[config.mk]
export PLATFORM = asap7
export DESIGN_NAME = sap1_controller_sequencer
export DESIGN_NICKNAME = d
export VERILOG_FILES = /design/src/rtl/sap1_controller_sequencer.sv
export SDC_FILE = /design/constraint.sdc
export NUM_CORES = 1
export LEC_CHECK = 0
export ABC_AREA = 1
export BUFFER_PORTS_ARGS = -buffer_cell BUFx3_ASAP7_75t_R
export CAP_MARGIN = 40
export CORE_MARGIN = 2.5
export CORE_UTILIZATION = 51
export CORNER = WC
export CTS_CLUSTER_DIAMETER = 20
export DETAILED_ROUTE_END_ITERATION = 16
export PLACE_DENSITY_LB_ADDON = 0.08
export SYNTH_ARGS = -nofsm -noshare
export SYNTH_HDL_FRONTEND = slang
export SYNTH_SLANG_ARGS = --single-unit
[constraint.sdc]
# times in ps, capacitances in fF
create_clock -name CLK -period 440 [get_ports CLK]
set_input_delay 88 -clock CLK [delete_from_list [all_inputs] [get_ports CLK]]
set_output_delay 88 -clock CLK [all_outputs]
set_load 5 [all_outputs]
[src/rtl/sap1_controller_sequencer.sv]
// -----------------------------------------------------------------------------
// sap1_controller_sequencer
//
// Controller-sequencer for the SAP-1 computer. A six-state one-hot ring
// counter (T1..T6) is combined with a decode of the opcode nibble from the
// instruction register to produce the 12-bit control word. The word
// sequences PC, MAR, RAM, IR, accumulator, ALU, B and output registers over
// the W bus. The block also owns the halt flag that stops the machine.
//
// Opcode map: LDA=0000, ADD=0001, SUB=0010, OUT=1110, HLT=1111.
// Any other opcode executes as a NOP (T4..T6 idle).
//
// Ports:
//   CLK       in   system clock, all state changes on the rising edge
//   CLR_bar   in   synchronous active-low reset (returns ring to T1 and
//                  clears the halt flag)
//   instr_in  in   [3:0] opcode from IR upper nibble, used in T4..T6 only
//   Cp        out  PC increment                (active-high)
//   Ep        out  PC drives W bus             (active-high)
//   Lm_bar    out  MAR load                    (active-low)
//   CE_bar    out  RAM drives W bus            (active-low)
//   Li_bar    out  IR load                     (active-low)
//   Ei_bar    out  IR operand drives W bus     (active-low)
//   La_bar    out  accumulator load            (active-low)
//   Ea        out  accumulator drives W bus    (active-high)
//   Su        out  ALU subtract select         (active-high)
//   Eu        out  ALU drives W bus            (active-high)
//   Lb_bar    out  B register load             (active-low)
//   Lo_bar    out  output register load        (active-low)
//   HLT       out  halt indication             (active-high)
//   t_state   out  [5:0] one-hot ring state, bit0=T1 .. bit5=T6
//
// Build option:
//   SAP1_SHORT_CYCLE_EN  when defined, instructions with trailing idle
//                        T-states return to T1 early (LDA after T5, OUT and
//                        undefined opcodes after T4). ADD, SUB and HLT are
//                        unaffected. When undefined, every instruction takes
//                        six states.
// -----------------------------------------------------------------------------
module sap1_controller_sequencer (
    input  logic       CLK,
    input  logic       CLR_bar,
    input  logic [3:0] instr_in,
    output logic       Cp,
    output logic       Ep,
    output logic       Lm_bar,
    output logic       CE_bar,
    output logic       Li_bar,
    output logic       Ei_bar,
    output logic       La_bar,
    output logic       Ea,
    output logic       Su,
    output logic       Eu,
    output logic       Lb_bar,
    output logic       Lo_bar,
    output logic       HLT,
    output logic [5:0] t_state
);

    // One-hot ring states
    localparam logic [5:0] T1 = 6'b000001;
    localparam logic [5:0] T2 = 6'b000010;
    localparam logic [5:0] T3 = 6'b000100;
    localparam logic [5:0] T4 = 6'b001000;
    localparam logic [5:0] T5 = 6'b010000;
    localparam logic [5:0] T6 = 6'b100000;

    // Opcodes
    localparam logic [3:0] OP_LDA = 4'b0000;
    localparam logic [3:0] OP_ADD = 4'b0001;
    localparam logic [3:0] OP_SUB = 4'b0010;
    localparam logic [3:0] OP_OUT = 4'b1110;
    localparam logic [3:0] OP_HLT = 4'b1111;

    logic [5:0] t_state_reg;
    logic [5:0] t_state_next;
    logic       halt_reg;
    logic       halt_next;
    logic [5:0] t_rot;

    // Opcode decode (only meaningful in T4..T6)
    logic is_lda;
    logic is_add;
    logic is_sub;
    logic is_out;
    logic is_hlt;
    logic is_defined;

    assign is_lda     = (instr_in == OP_LDA);
    assign is_add     = (instr_in == OP_ADD);
    assign is_sub     = (instr_in == OP_SUB);
    assign is_out     = (instr_in == OP_OUT);
    assign is_hlt     = (instr_in == OP_HLT);
    assign is_defined = is_lda | is_add | is_sub | is_out | is_hlt;

    // Ring rotation: each bit takes the previous one, T6 wraps to T1.
    genvar gi;
    generate
        for (gi = 0; gi < 6; gi++) begin : g_ring
            assign t_rot[gi] = t_state_reg[(gi + 5) % 6];
        end
    endgenerate

    // -------------------------------------------------------------------------
    // Next-state logic
    // -------------------------------------------------------------------------
    always_comb begin
        t_state_next = t_state_reg;
        halt_next    = halt_reg;

        if (!halt_reg) begin
            case (t_state_reg)
                T1, T2, T3, T6: begin
                    t_state_next = t_rot;
                end
                T4: begin
                    if (is_hlt) begin
                        // Freeze at T4; only a reset leaves this state.
                        halt_next    = 1'b1;
                        t_state_next = T4;
                    end
`ifdef SAP1_SHORT_CYCLE_EN
                    else if (is_out || !is_defined) begin
                        t_state_next = T1;
                    end
`endif
                    else begin
                        t_state_next = t_rot;
                    end
                end
                T5: begin
`ifdef SAP1_SHORT_CYCLE_EN
                    if (is_lda) begin
                        t_state_next = T1;
                    end else begin
                        t_state_next = t_rot;
                    end
`else
                    t_state_next = t_rot;
`endif
                end
                default: begin
                    // Not one-hot: recover by restarting the fetch.
                    t_state_next = T1;
                end
            endcase
        end
    end

    always_ff @(posedge CLK) begin
        if (!CLR_bar) begin
            t_state_reg <= T1;
            halt_reg    <= 1'b0;
        end else begin
            t_state_reg <= t_state_next;
            halt_reg    <= halt_next;
        end
    end

    assign t_state = t_state_reg;

    // -------------------------------------------------------------------------
    // Control word decode (Moore on t_state plus opcode)
    // -------------------------------------------------------------------------
    always_comb begin
        Cp     = 1'b0;
        Ep     = 1'b0;
        Lm_bar = 1'b1;
        CE_bar = 1'b1;
        Li_bar = 1'b1;
        Ei_bar = 1'b1;
        La_bar = 1'b1;
        Ea     = 1'b0;
        Su     = 1'b0;
        Eu     = 1'b0;
        Lb_bar = 1'b1;
        Lo_bar = 1'b1;
        HLT    = 1'b0;

        if (halt_reg) begin
            // Halted: every control inactive, only HLT asserted.
            HLT = 1'b1;
        end else begin
            case (t_state_reg)
                // Fetch, common to every opcode
                T1: begin
                    Ep     = 1'b1;
                    Lm_bar = 1'b0;
                end
                T2: begin
                    Cp = 1'b1;
                end
                T3: begin
                    CE_bar = 1'b0;
                    Li_bar = 1'b0;
                end
                // Execute
                T4: begin
                    if (is_lda || is_add || is_sub) begin
                        Ei_bar = 1'b0;
                        Lm_bar = 1'b0;
                    end else if (is_out) begin
                        Ea     = 1'b1;
                        Lo_bar = 1'b0;
                    end else if (is_hlt) begin
                        HLT = 1'b1;
                    end
                end
                T5: begin
                    if (is_lda) begin
                        CE_bar = 1'b0;
                        La_bar = 1'b0;
                    end else if (is_add || is_sub) begin
                        CE_bar = 1'b0;
                        Lb_bar = 1'b0;
                        Su     = is_sub;
                    end
                end
                T6: begin
                    if (is_add || is_sub) begin
                        Eu     = 1'b1;
                        La_bar = 1'b0;
                        Su     = is_sub;
                    end
                end
                default: begin
                end
            endcase
        end
    end

endmodule

==> flow_summary.toml <==
[global_route]
grt_pass1_wl_um = 396
grt_remaining_overflow = 0
grt_pass1_vias = 850
grt_max_degree = 8
grtUsageTotal_pct = 3.46

[status]
outcome = "finished with violations"
violations = "negative setup slack"

[placed_design]
gp_congestion = 0.492
pre_cts_slack_ps = 13.7
dpl.hpwl_um = 207
port_buffers = 24

[power]
power.density_mw_per_mm2 = 3930
ir_drop_mv = 1.32
leakagePower_nw = 269

[route]
wl_per_cell_um = 1.74
wl_um = 299
dr.pass1.iters = 2
viasPerCell = 5.37
drc = 0
ant_nets = 0
vias = 924
drtIter0Drc = 6

[floorplan]
die_area_um2 = 90.4
start_util_pct = 57.8
die_width_um = 9.51
chipHeight_um = 9.51
io_pins = 25
core-area_um2 = 17.9
std_cell_rows = 15

[synthesis]
synthArstFlopShare_pct = 0
ys.flop_type = "DFFHQNx1"
synthCells = 90
syn_avg_cell_area_um2 = 0.115
ys_types = 20
yosysSeqAreaShare_pct = 19.7
ys_ff_latch = 7
netlist_area_um2 = 10.4
yosysWarnings = 1
mappedNetlistNets = 96

[layout]
antenna_cells = 0
mostFrequentLayoutCells = "BUFx2, BUFx3, NOR2x2, NAND2x2, INVx2"
area_growth_pct = 52.6
num-nets-final = 149
largest_register_ffs = 6
drive_gt1_share_pct = 70.4
final_common_cell = "BUFx2"

[timing]
finalSetupTns_ps = -177
setup_violations = 11
tightest_slew_ps = 84.1
drv_slew = 0
hold_viol_final = 0
finalCriticalPeriod_ps = 468
min_period_over_period_pct = 106
rsz0062_at_grt = "yes"
max_freq_mhz = 2140
finClkSkew_ps = 4.94
setup_ws_ps = -27.5
slew_headroom_pct = 73.7

[clock_tree]
clock_latency_ps = 58
clockRootBuffer = "BUFx2"
cts.sinks = 7
numCtsBuffers = 3
clock_path_buffers = 2
clkTransAtPathRegs_ps = 28
cts_tree = "done"
cts.htree.levels = 1

[hold_path]
hold_class = "in -> reg"

[critical_path]
critPathLaunchType = "register"
crit_required_ps = 352
critPathMaxFanout = 3
arrival_ps = 380
worstSetupEndpointType = "primary output"
path_class = "reg -> out"

[flow_run]
cap_violations = 0
-- layer usage --
metal	wire length [um]	vias up	track usage (%)	share of wire [%]
M3	152	64	6.89	51
M6	0	0	0	0
M4	35	16	2.54	12
M7	0	-	0	0
M2	96	468	6.26	32
M1	-	376	-	-
M5	14	0	1.24	4.7
-- per-stage QoR --
step	total power, mW	instance area, um^2	utilization, %	hold WS (ps)	instances
4_1_cts	0.0605	14.7	81.8	65.4	161
3_3_place_gp	0.0452	13.2	73.6	126	146
6_report	0.0622	15.8	88.2	65.8	172
2_1_floorplan	0.0379	10.4	-	91.7	90
5_1_grt	0.0642	15.8	88.2	64.2	172
3_5_place_dp	0.0454	13.2	73.6	130	146
-- worst paths after layout --
| path | from | endpoint | slack (ps) | cells past startpoint |
|---|---|---|---|---|
| setup reg to reg | t_state[5]$_SDFFE_PN0N_ | t_state[3]$_SDFFE_PN0N_ | 77 | 9 |
| hold / removal | CLR_bar | t_state[5]$_SDFFE_PN0N_ | 66 | 2 |
| hold reg to reg | t_state[2]$_SDFFE_PN0N_ | t_state[3]$_SDFFE_PN0N_ | 162 | 4 |
| setup / recovery | t_state[5]$_SDFFE_PN0N_ | Lm_bar | -28 | 7 |
-- what timing repair did --
action,4_1_cts,5_1_grt
gates resized for setup,9,11
hold buffers,0,0
pin swaps,7,7
setup buffers,11,11
setup endpoints to repair,13,13
-- report_power, final --
| part | internal [mW] | leakage, nW | switching (mW) |
|---|---|---|---|
| combinational | 0.0131 | 246 | 0.0177 |
| sequential | 0.0165 | 18.8 | 0.00109 |
| clock | 0.00713 | 3.77 | 0.00634 |
-- Yosys cell counts (2+ instances only) --
master | count | share of area [%]
NAND2x2 | 8 | 11
OAI21x1 | 5 | 5.6
AO21x1 | 3 | 2.5
DFFHQNx1 | 7 | 20
BUFx6f | 4 | 5.6
OA21x2 | 5 | 4.9
NAND2x1 | 8 | 6.8
NOR2x2 | 9 | 13
AOI21x1 | 2 | 2.3
AND2x2 | 4 | 3.4
INVx1 | 9 | 3.8
INVx2 | 7 | 3.9
NOR2x1 | 11 | 9.3
AND3x1 | 2 | 1.7
-- cells by family (layout without fill, tap and decap cells) --
kind of cell	count (synthesis)	after routing	share of synthesized area, %
flip-flops	7	7	19.7
AND/OR/NAND/NOR	45	45	48.4
buffers and inverters	21	73	14.1
AO/OA/AOI/OAI	17	17	17.9
-- critical path, cell delays in order (launching register included) --
cell	delay (ps)
DFFHQNx1	107
NAND2x2	37
NOR2x2	32
NAND2x2	31
NOR2x2	23
NAND2x2	22
OA21x2	37
BUFx6f	29
-- cell type report --
class / count / area (um^2)
Inverter: 17 / 0.904
Multi-Input combinational cell: 62 / 7.16
Sequential cell: 7 / 2.04
Clock buffer: 4 / 0.292
Timing Repair Buffer: 52 / 4.55
Fill cell: 74 / 2.11
Tap cell: 30 / 0.875
No activity file was read; power rests on OpenSTA's default activity.
